--- config.mk ---
export PLATFORM = ihp-sg13g2
export DESIGN_NAME = sseg_ctrl
export DESIGN_NICKNAME = d
export VERILOG_FILES = /design/src/rtl/sseg_pkg.sv /design/src/rtl/sseg_spi_tx.sv /design/src/rtl/sseg_ctrl.sv
export SDC_FILE = /design/constraint.sdc
export NUM_CORES = 1
export LEC_CHECK = 0
export ABC_AREA = 1
export BUFFER_PORTS_ARGS = -buffer_cell sg13g2_buf_2
export CORE_MARGIN = 18
export CORE_UTILIZATION = 54
export DETAILED_ROUTE_END_ITERATION = 10
export PLACE_DENSITY = 0.83
export SYNTH_ARGS = -nofsm -noshare
export SYNTH_HDL_FRONTEND = slang
export SYNTH_HIERARCHICAL = 1
export SYNTH_SLANG_ARGS = --single-unit
--- constraint.sdc ---
create_clock -name clk -period 1.2 [get_ports clk]
set_input_delay 0.24 -clock clk [delete_from_list [all_inputs] [get_ports clk]]
set_output_delay 0.24 -clock clk [all_outputs]
set_load 0.005 [all_outputs]
--- src/rtl/sseg_pkg.sv ---
// Shared constants and state encodings for the seven-segment driver command sequencer.
package sseg_pkg;

   localparam int WORD_W      = 16;
   localparam int INIT_WORDS  = 5;
   localparam int FRAME_WORDS = 8;

   localparam logic [3:0] DECODE = 4'h9;
   localparam logic [3:0] INTENS = 4'hA;
   localparam logic [3:0] SCANL  = 4'hB;
   localparam logic [3:0] SHDN   = 4'hC;
   localparam logic [3:0] TEST   = 4'hF;

   typedef enum logic [1:0] {INIT, IDLE, FRAME, INTS} ctrl_state_t;
   typedef enum logic [1:0] {TX_IDLE, TX_SHIFT, TX_GAP} tx_state_t;

   function automatic logic [WORD_W-1:0] make_word(input logic [3:0] addr, input logic [7:0] data);
      return {4'h0, addr, data};
   endfunction

endpackage

--- src/rtl/sseg_spi_tx.sv ---
// Shifts one 16-bit word out MSB first: sclk high then low per bit, load held low
// across the word and high for a CLK_DIV-cycle gap afterwards.
module sseg_spi_tx
   import sseg_pkg::*;
#(
   parameter int CLK_DIV = 4
) (
   input  logic              clk,
   input  logic              rst,
   input  logic              start,
   input  logic [WORD_W-1:0] word,
   output logic              rdy,
   output logic              done,
   output logic              sclk,
   output logic              load,
   output logic              sdo
);

   localparam int CW = (CLK_DIV > 1) ? $clog2(CLK_DIV) : 1;
   localparam logic [CW-1:0] CNT_LAST = CW'(CLK_DIV - 1);

   tx_state_t         state;
   tx_state_t         state_nxt;
   logic [CW-1:0]     cnt;
   logic [3:0]        bit_cnt;
   logic              high;
   logic [WORD_W-1:0] shreg;
   logic              cnt_last;
   logic              accept;

   // The final gap cycle doubles as idle so consecutive words run back to back.
   assign cnt_last = (cnt == CNT_LAST);
   assign done     = (state == TX_GAP) && cnt_last;
   assign rdy      = (state == TX_IDLE) || done;
   assign accept   = start && rdy;

   always_ff @(posedge clk) begin
      if (!rst) state <= TX_IDLE;
      else      state <= state_nxt;
   end

   always_comb begin
      state_nxt = state;
      case (state)
         TX_IDLE:  if (start) state_nxt = TX_SHIFT;
         TX_SHIFT: if (cnt_last && !high && bit_cnt == 4'd0) state_nxt = TX_GAP;
         TX_GAP:   if (cnt_last) state_nxt = start ? TX_SHIFT : TX_IDLE;
         default:  state_nxt = TX_IDLE;
      endcase
   end

   // sdo advances on the falling sclk transition so it is stable across each high phase.
   always_ff @(posedge clk) begin
      if (!rst) begin
         cnt     <= '0;
         bit_cnt <= '0;
         high    <= 1'b0;
         shreg   <= '0;
         sclk    <= 1'b0;
         load    <= 1'b1;
         sdo     <= 1'b0;
      end else if (accept) begin
         shreg   <= {word[WORD_W-2:0], 1'b0};
         sdo     <= word[WORD_W-1];
         sclk    <= 1'b1;
         load    <= 1'b0;
         high    <= 1'b1;
         cnt     <= '0;
         bit_cnt <= 4'(WORD_W - 1);
      end else if (state != TX_IDLE) begin
         if (!cnt_last) begin
            cnt <= cnt + 1'b1;
         end else begin
            cnt <= '0;
            if (state == TX_SHIFT) begin
               if (high) begin
                  sclk  <= 1'b0;
                  high  <= 1'b0;
                  sdo   <= shreg[WORD_W-1];
                  shreg <= {shreg[WORD_W-2:0], 1'b0};
               end else if (bit_cnt == 4'd0) begin
                  load <= 1'b1;
               end else begin
                  sclk    <= 1'b1;
                  high    <= 1'b1;
                  bit_cnt <= bit_cnt - 1'b1;
               end
            end
         end
      end
   end

endmodule

--- src/rtl/sseg_ctrl.sv ---
// Command sequencer for a MAX7219-style display chain: init sequence, then digit
// frames and intensity updates serialised through sseg_spi_tx.
module sseg_ctrl
   import sseg_pkg::*;
#(
   parameter int         CLK_DIV       = 4,
   parameter logic [3:0] INTENSITY_RST = 4'h8,
   parameter logic [2:0] SCAN_LIMIT    = 3'h7
) (
   input  logic        clk,
   input  logic        rst,
   input  logic [63:0] seg,
   input  logic        seg_vld,
   input  logic        int_up,
   input  logic        int_dn,
   output logic [3:0]  intensity,
   output logic        ready,
   output logic        busy,
   output logic        sclk,
   output logic        load,
   output logic        sdo
);

   ctrl_state_t       state;
   ctrl_state_t       state_nxt;
   logic [3:0]        idx;
   logic [3:0]        n_words;
   logic [63:0]       snapshot;
   logic [63:0]       shadow;
   logic [63:0]       seg_sh;
   logic              frm_pend;
   logic              int_pend;
   logic              tx_start;
   logic              tx_rdy;
   logic              tx_done;
   logic [WORD_W-1:0] tx_word;
   logic              accept;
   logic              up_ok;
   logic              dn_ok;

   assign accept = tx_start && tx_rdy;
   assign up_ok  = int_up && !int_dn && (intensity != 4'hF);
   assign dn_ok  = int_dn && !int_up && (intensity != 4'h0);
   assign seg_sh = snapshot << {idx[2:0], 3'b000};

   always_ff @(posedge clk) begin
      if (!rst) state <= INIT;
      else      state <= state_nxt;
   end

   // idx counts words handed to the transmitter; a state is left once its last word is done.
   always_comb begin
      state_nxt = state;
      tx_start  = 1'b0;
      tx_word   = '0;
      n_words   = 4'd0;
      busy      = 1'b1;
      case (state)
         INIT: begin
            n_words = 4'(INIT_WORDS);
            case (idx)
               4'd0:    tx_word = make_word(DECODE, 8'h00);
               4'd1:    tx_word = make_word(SCANL, {5'h00, SCAN_LIMIT});
               4'd2:    tx_word = make_word(INTENS, {4'h0, intensity});
               4'd3:    tx_word = make_word(TEST, 8'h00);
               default: tx_word = make_word(SHDN, 8'h01);
            endcase
         end
         FRAME: begin
            n_words = 4'(FRAME_WORDS);
            tx_word = make_word(idx + 4'd1, seg_sh[63:56]);
         end
         INTS: begin
            n_words = 4'd1;
            tx_word = make_word(INTENS, {4'h0, intensity});
         end
         default: begin
            busy = int_pend || frm_pend;
            if (int_pend)      state_nxt = INTS;
            else if (frm_pend) state_nxt = FRAME;
         end
      endcase
      if (state != IDLE) begin
         tx_start = (idx < n_words);
         if (tx_done && idx == n_words) state_nxt = IDLE;
      end
   end

   // A seg_vld during FRAME only reaches the shadow; the frame on the wire stays coherent.
   always_ff @(posedge clk) begin
      if (!rst) begin
         idx       <= '0;
         ready     <= 1'b0;
         intensity <= INTENSITY_RST;
         int_pend  <= 1'b0;
         frm_pend  <= 1'b0;
         snapshot  <= '0;
         shadow    <= '0;
      end else begin
         if (state_nxt != state) idx <= '0;
         else if (accept)        idx <= idx + 4'd1;

         if (state == INIT && state_nxt == IDLE) ready <= 1'b1;

         if (up_ok)      intensity <= intensity + 4'd1;
         else if (dn_ok) intensity <= intensity - 4'd1;

         if (state_nxt == INTS && state != INTS) int_pend <= 1'b0;
         else if (up_ok || dn_ok)                int_pend <= 1'b1;

         if (seg_vld) shadow <= seg;

         if (state_nxt == FRAME && state != FRAME) begin
            snapshot <= seg_vld ? seg : shadow;
            frm_pend <= 1'b0;
         end else if (seg_vld) begin
            frm_pend <= 1'b1;
            if (state != FRAME) snapshot <= seg;
         end
      end
   end

   sseg_spi_tx #(
      .CLK_DIV (CLK_DIV)
   ) u_tx (
      .clk   (clk),
      .rst   (rst),
      .start (tx_start),
      .word  (tx_word),
      .rdy   (tx_rdy),
      .done  (tx_done),
      .sclk  (sclk),
      .load  (load),
      .sdo   (sdo)
   );

endmodule

=== Yosys cells after proc, flatten, opt, wreduce, memory -nomap -nowiden ===
Cells that the tools add are included.

* Bits in registers: 168
* Bits of input ports: 69
* Output and inout port bits: 9
* Word-level logic and storage cells: 147

* Add/subtract/negate cells: 5
* Order comparisons: 1
* Equal/unequal tests: 23
* Shift operators: 1
* Multiplexer cells: 56
* Bitwise logic cells: 1
* Reductions and logical operators: 44

{| class="wikitable"
|+ Operators by type and width
! kind !! number
|-
| two-way mux 64 bit || 4
|-
| two-way mux 16 bit || 5
|-
| << shifter 64 x 6 -> 64 bit || 1
|-
| case mux 11 bit (4 select lines) || 1
|-
| case mux 12 bit (3 select lines) || 1
|-
| two-way mux 4 bit || 8
|-
| two-way mux 1 bit || 26
|-
| two-way mux 2 bit || 9
|-
| nonzero test 2 bit || 9
|-
| == test 2 bit (second input constant) || 6
|-
| logical AND 1 bit || 12
|-
| case mux 4 bit (3 select lines) || 1
|-
| AND reduction 5 bit || 2
|-
| adder 4 x 1 -> 4 bit (second input constant) || 2
|-
| == test 4 x 2 -> 1 bit (second input constant) || 2
|-
| zero test 4 bit || 2
|-
| inequality test 2 x 1 -> 1 bit (second input constant) || 4
|-
| inequality test 2 bit (second input constant) || 4
|-
| AND reduction 4 bit || 2
|-
| OR reduction 2 bit || 4
|-
| subtractor 4 x 1 -> 4 bit (second input constant) || 2
|-
| case mux 2 bit (3 select lines) || 1
|-
| AND reduction 3 bit || 2
|-
| == test 2 x 1 -> 1 bit (second input constant) || 2
|-
| other kinds (14) || 19
|}

=== Longest topological paths before layout ===
Gate-level depths: netlist (run 1).

* Depth after elaboration: 10
* Gate-level depth with buffers: 13
* Gate-level depth less buffers: 13

=== Cells and area by module ===
The synthesis (run 1) kept the hierarchy.

{| class="wikitable"
|+ By module, submodules not included
! module !! times used !! cells an instance !! area each (um^2) !! sequential area each (um^2)
|-
| sseg_ctrl || 1 || 929 || 13581.8 || 6907.4
|-
| sseg_spi_tx || 1 || 165 || 2681.7 || 1322.7
|}

=== Worst setup path before layout (run 1) ===
No wires, ideal clock.

* Path kind: reg2reg
* Start point: register state[1] (netlist name)
* End point: register u_tx.high
* Setup time: 128 ps
* Data arrival time: 1152 ps
* Required time: 1072 ps
* Path slack: -80 ps
* Cell stages (with the launch flop): 12
* Path buffers: 2
* Clock period less this slack: 1280 ps
* Path through: dfrbpq_1 -> buf_8 -> nand2_2 -> nand2_1 -> o21ai_1 -> nor3_2 -> nand2_2 -> and2_1 -> nand2_2 -> buf_8 -> nand2_1 -> o21ai_1

{| class="wikitable"
|+ RTL lines
! item !! line !! source
|-
| to (signal assigned) || sseg_spi_tx.sv:57 || <nowiki>high <= 1'b0;</nowiki>
|-
| to (signal assigned) || sseg_spi_tx.sv:67 || <nowiki>high <= 1'b1;</nowiki>
|-
| to (signal assigned) || sseg_spi_tx.sv:78 || <nowiki>high <= 1'b0;</nowiki>
|-
| to (decl) || sseg_spi_tx.sv:26 || <nowiki>logic high;</nowiki>
|}

==> results of run 1 <==
power breakdown:
part	internal, uW	switching [uW]	total [uW]
Sequential	8370	315	8690
Combinational	1770	2110	3880
Clock	3980	2020	5990
worst min-delay path by stage:
| stage | slack, ps | end | cells past startpoint | from |
|---|---|---|---|---|
| floorplan | 280 | u_tx/shreg[6] | 2 | u_tx/shreg[5] |
| global placement | 290 | u_tx/shreg[3] | 2 | u_tx/shreg[2] |
| detailed placement | 290 | ready | 2 | ready |
| CTS | 60 | snapshot[13] | 3 | seg[13] |
| global route | 70 | snapshot[25] | 3 | seg[25] |
| finish | 90 | snapshot[25] | 3 | seg[25] |
routing by layer:
metal | up-vias | global-route usage [%] | part of all wire [%]
Metal1 | 4483 | - | -
Metal2 | 4449 | 32.1 | 50
Metal3 | 682 | 16.8 | 38
Metal4 | 12 | 0.931 | 12
Metal5 | - | 0 | 0.35
worst register-to-register path, stage delays in order, from the launching register on:
cell and delay, ps:
dfrbpq_2 190, inv_2 40, nand2_2 90, buf_1 110, nand2_2 40, o21ai_1 80
buf_2 100, nand2b_2 30, and2_1 110, nand2_2 110, buf_8 120, buf_16 80
buf_8 70, o21ai_1 100, a21oi_1 80
what timing repair did:
action                     in CTS  in global routing
setup buffers                  38                 16
pin swaps                      55                 48
setup endpoints to repair      72                100
gates resized for setup       166                 66
gates cloned                    0                  0
state kept, by name (all words and copies together) (netlist names):
register,cells
u_tx/cnt,2
u_tx/high,1
intensity,4
int_pend,1
u_tx/state,2
ready,1
snapshot,64
u_tx/bit_cnt,4
u_tx/shreg,15
u_tx/sdo,1
u_tx/load,1
idx,4
state,2
frm_pend,1
shadow,64
u_tx/sclk,1
final cells by class:
type / instances / area, um2 / area share, %
tie: 172 / 1250 / 5.48
clock buffer: 49 / 1500 / 6.60
sequential: 168 / 8240 / 36.1
multi-input combinational: 758 / 7110 / 31.2
timing repair buffer: 300 / 4110 / 18.0
clock inverter: 8 / 43.5 / 0.191
inverter: 89 / 546 / 2.40
placed cells by master, fill, tap and decap left out, drive strengths merged:
master and n:
buf 349, nand2 225, tiehi 168, dfrbpq 168, nor2 143, o21ai 136, a21oi 123, inv 97
a221oi 30, nand2b 26, a22oi 22, nand3 21, nor3 8, xnor2 6, nor2b 6, nand4 5
tielo 4, and2 3, a21o 2, nor4 1, nand3b 1
through the flow:
| stage | hold WS (ps) | setup TNS (ps) | power [uW] | worst slack [ps] | std cells |
|---|---|---|---|---|---|
| after global placement | 288 | -594 | 11400 | -43.3 | 1438 |
| after detailed placement | 288 | -3500 | 11500 | -110 | 1439 |
| after CTS | 63.0 | -2460 | 17900 | -120 | 1533 |
| after global routing | 71.9 | -17070 | 19100 | -315 | 1544 |
| final | 89.1 | -9610 | 18600 | -263 | 1544 |
| after floorplan | 278 | -1470 | 10600 | -79.1 | 1263 |
cells by family after synthesis:
group | synth area share (%)
flops | 50.6
compound gates | 19.3
other cells | 0.134
xor+xnor | 0.536
buf+inv | 8.52
simple gates | 20.9
==> results.sh, run 1 <==
export IMPL_die_x_um=210
export IMPL_cp_slowest_cell="dfrbpq_2"
export IMPL_via_per_inst=6.23
export IMPL_worstPathMaxFanout=7
export IMPL_crit_required_ps=1440
export IMPL_drtIter0Drc=982
export IMPL_cp_arrival_ps=1700
export IMPL_grt_pass1_wl_mm=61.7
export IMPL_numCtsBuffers=49
export IMPL_rr_worst_depth=14
export IMPL_finalInstanceArea_mm2=0.0228
export IMPL_status="finished with violations"
export IMPL_violations="max-fanout violations, negative setup slack"
export IMPL_synth_seq_cells=168
export IMPL_fp_row_count=45
export IMPL_diodes=0
export IMPL_hold_buffers=0
export IMPL_path_class="register to register"
export IMPL_ir_worst_vdd_v=0.0234
export IMPL_synthFlopType="dfrbpq_1"
export IMPL_leakage_uw=0.650
export IMPL_syn_inst=1094
export IMPL_vias=9626
export IMPL_ys_types=32
export IMPL_drv_cap=0
export IMPL_post_dp_cell_area_mm2=0.0192
export IMPL_p_per_area_mw_per_mm2=815
export IMPL_timing_final_crit_share_pct=122
export IMPL_yosysSeqAreaShare_pct=50.6
export IMPL_wl_mm=42.3
export IMPL_maxSlewViolCount=0
export IMPL_worst_slack_ps=-263
export IMPL_clk_latency_ps=380
export IMPL_rsz0062_at_grt="yes"
export IMPL_yosysTopAreaCell="dfrbpq_1"
export IMPL_cp_common_cell="nand2_2"
export IMPL_tap_cell_count=0
export IMPL_period_minus_slack_ps=1460
export IMPL_die_area_mm2=0.0439
export IMPL_synthTopCellsByCount="nand2_1 (217), dfrbpq_1 (168), nor2_1 (138)"
export IMPL_core_area_mm2=0.0295
export IMPL_port_buffers=77
export IMPL_wl_metal2_mm=21.0
export IMPL_critical_path_startpoint="state[0]"
export IMPL_wl_metal4_mm=4.88
export IMPL_relSlewSlack_pct=88.6
export IMPL_avgRoutedWirePerCell_um=27.4
export IMPL_dr_wl_metal3_mm=16.3
export IMPL_fin_nets=1607
export IMPL_num_fill_cells=1068
export IMPL_ys_top_cells_by_area="dfrbpq_1 (51%), nand2_1 (9.7%), o21ai_1 (7.6%)"
export IMPL_r2r_start="state[0]"
export IMPL_area_delta_synth_final_pct=40.1
export IMPL_worstSetupPathDepth=14
export IMPL_initial_core_util_pct=55.2
export IMPL_r2r_end="u_tx/shreg[3]"
export IMPL_tritoncts="done"
export IMPL_cp_top_family="buffers and inverters"
export IMPL_grt_overflow=0
export IMPL_die_height_um=210
export IMPL_post_dp_hpwl_mm=25.3
export IMPL_fin_util_pct=77.3
export IMPL_pin_count=78
export IMPL_gp_congestion=0.513
export IMPL_crit_end="u_tx/shreg[3]"
export IMPL_antenna_found_initial=0
export IMPL_r2r_setup_slack_ps=-260
export IMPL_start_kind="register"
export IMPL_ant_nets=0
export IMPL_crit_buf_inv=6
export IMPL_synth_top_area_share_pct=50.6
export IMPL_critPathCaptureType="register"
export IMPL_grt_usage_pct=12.0
export IMPL_cts_clk_slew_worst_paths_ps=30
export IMPL_grt_max_degree=17
export IMPL_cpPeakStageDelay_ps=190
export IMPL_worst_pin_slew_ps=287
export IMPL_clock_sinks=168
export IMPL_holdCritPathClass="input port to register"
export IMPL_yosysWarningCount=4
export IMPL_cts_root_buf="buf_8"
export IMPL_drt_pre_antenna_iters=5
export IMPL_drv_fanout=1
export IMPL_h_tree_depth=5
export IMPL_postSynthAreaPerCell_um2=14.9
export IMPL_final_hold_viol_count=0
export IMPL_finalSetupViolations=99
export IMPL_yosysMostFrequentCell="nand2_1"
export IMPL_drc=0
export IMPL_path_cells="inv_2, nand2_2, buf_1, nand2_2, o21ai_1, buf_2, nand2b_2, and2_1, nand2_2, buf_8, buf_16, buf_8, o21ai_1, a21oi_1"
export IMPL_grt_pass1_vias=9227
export IMPL_final_layout_size_suffix_gt1_share_pct=25.6
export IMPL_skew_ps=10.4
export IMPL_timing_fmax_mhz=684
export IMPL_syn_cell_area_mm2=0.0163
export IMPL_clock_path_buffers=3
(Power assumes the default switching activity.)
==> run 2: changes to the inputs <==
Settings changed: CORE_ASPECT_RATIO from default to 1.2.
==> run 2 against run 1 <==
Effect of this change: the flow still finishes with violations (max-fanout violations, negative setup slack); die area grew 0.11%; critical path depth shrank 1; final cell count grew 0.97%; power shrank 1.4%; via count grew 2.2%; register-to-register slack gained 50 ps; first-iteration DRC count shrank 4.9%; critical path type unchanged; highest routed layer unchanged.
==> results.sh, run 2 (same netlist as run 1, synthesis figures left out) <==
export IMPL_status="finished with violations"
export IMPL_violations="max-fanout violations, negative setup slack"
export IMPL_area_delta_synth_final_pct=41.2
export IMPL_wl_mm=44.1
export IMPL_die_height_um=226
export IMPL_timing_fmax_mhz=706
export IMPL_start_kind="register"
export IMPL_cts_clk_slew_worst_paths_ps=30
export IMPL_worst_pin_slew_ps=257
export IMPL_power_frac_clock_pct=32.6
export IMPL_tritoncts="done"
export IMPL_antenna_found_initial=0
export IMPL_grt_overflow=0
export IMPL_core_area_mm2=0.0298
export IMPL_hold_worst_slack_ps=83.1
export IMPL_seq_power_share_pct=47.5
export IMPL_clk_latency_ps=380
export IMPL_cp_arrival_ps=1660
export IMPL_timing_final_crit_share_pct=118
export IMPL_intPower_uw=13900
export IMPL_p_per_area_mw_per_mm2=797
export IMPL_h_tree_depth=5
export IMPL_port_buffers=77
export IMPL_drv_cap=0
export IMPL_rsz0062_at_grt="yes"
export IMPL_mostFrequentLayoutCells="tiehi (168), dfrbpq_1 (165), nand2_1 (157)"
export IMPL_via_per_inst=6.31
export IMPL_worst_slack_ps=-215
export IMPL_power_uw=18300
export IMPL_leakage_uw=0.666
export IMPL_crit_required_ps=1440
export IMPL_pwr_share_comb_pct=19.9
export IMPL_ant_nets=0
export IMPL_critPathCaptureType="register"
export IMPL_period_minus_slack_ps=1420
export IMPL_grt_usage_pct=10.4
export IMPL_dp_cells=1474
export IMPL_relSlewSlack_pct=89.7
export IMPL_ir_worst_vdd_v=0.0180
export IMPL_worstPathMaxFanout=4
export IMPL_tap_cell_count=0
export IMPL_diodes=0
export IMPL_fp_row_count=50
export IMPL_final_cells=1559
export IMPL_die_x_um=194
export IMPL_pin_count=78
export IMPL_hold_buffers=0
export IMPL_drc=0
export IMPL_switchingPower_uw=4380
export IMPL_grt_max_degree=17
export IMPL_drt_pre_antenna_iters=5
export IMPL_grt_pass1_vias=8642
export IMPL_cts_root_buf="buf_8"
export IMPL_layout_commonest_cell="tiehi"
export IMPL_final_hold_viol_count=0
export IMPL_path_class="register to register"
export IMPL_post_dp_hpwl_mm=25.1
export IMPL_switching_share_pct=23.9
export IMPL_clock_sinks=168
export IMPL_die_area_mm2=0.0440
export IMPL_clock_path_buffers=3
export IMPL_vias=9834
export IMPL_skew_ps=12.7
export IMPL_grt_pass1_wl_mm=54.4
export IMPL_maxSlewViolCount=0
export IMPL_drv_fanout=1
export IMPL_gp_congestion=0.497
export IMPL_avgRoutedWirePerCell_um=28.3
export IMPL_drtIter0Drc=934
export IMPL_finalSetupViolations=99
export IMPL_numCtsBuffers=49
export IMPL_reg_top3="shadow (64), snapshot (64), u_tx/shreg (15)"
export IMPL_holdCritPathClass="input port to register"
export IMPL_final_layout_size_suffix_gt1_share_pct=25.2
export IMPL_initial_core_util_pct=54.5
export IMPL_fin_nets=1622
[run 2: final timing paths]
path         depth (start not counted)  slack (ps)      endpoint       from
max                                 13        -220        idx[0]   state[1]
min                                  3          80  snapshot[13]    seg[13]
max reg2reg                         13        -220        idx[0]   state[1]
min reg2reg                          2         300     u_tx/sclk  u_tx/sclk
[run 2: area by class of cell]
class | count | area [um2]
Timing Repair Buffer | 315 | 4180
Clock buffer | 49 | 1500
Tie cell | 172 | 1250
Sequential cell | 168 | 8240
Multi-Input combinational cell | 758 | 7190
Inverter | 89 | 561
Fill cell | 1051 | 6890
Clock inverter | 8 | 43.5
[run 2: repair_timing]
item | 4_1_cts | 5_1_grt
gates resized for setup | 64 | 188
endpoints found under the setup margin | 70 | 100
pin swaps | 16 | 77
setup buffers | 20 | 26
[run 2: layer usage]
layer / global-route usage, % / vias up / routed length (um)
Metal5: 0 / - / 27
Metal4: 0.974 / 7 / 5390
Metal3: 14.4 / 792 / 16000
Metal2: 27.9 / 4509 / 22700
Metal1: - / 4526 / -
[run 2: critical path, cell delays in order, from the launching register on]
cell and delay [ps]:
dfrbpq_2 210, buf_1 100, nor2_2 50, buf_2 80
inv_2 30, buf_1 60, buf_1 60, buf_1 70
buf_1 90, a21oi_1 60, nor2_1 120, nor2b_2 190
inv_2 70, nor2_1 110
[run 2: per-stage QoR]
stage                     setup WS (ps)  setup TNS, ps  instance area [um2]  util [%]
after floorplan                   -79.1          -1470                17500         -
after global placement            -31.1           -262                19300      64.7
after detailed placement          -99.5          -1710                19300      64.7
after CTS                         -82.0          -1390                21400      71.8
after global routing               -275         -15010                23000      76.9
final                              -215          -9730                23000      76.9
[run 2: power groups by stage]
stage	combinational (uW)	clock, uW	sequential, uW
2_1_floorplan	1960	0	8600
3_3_place_gp	2780	0	8670
3_5_place_dp	2850	0	8690
4_1_cts	3040	5850	8650
5_1_grt	3940	6210	8720
6_report	3650	5960	8690
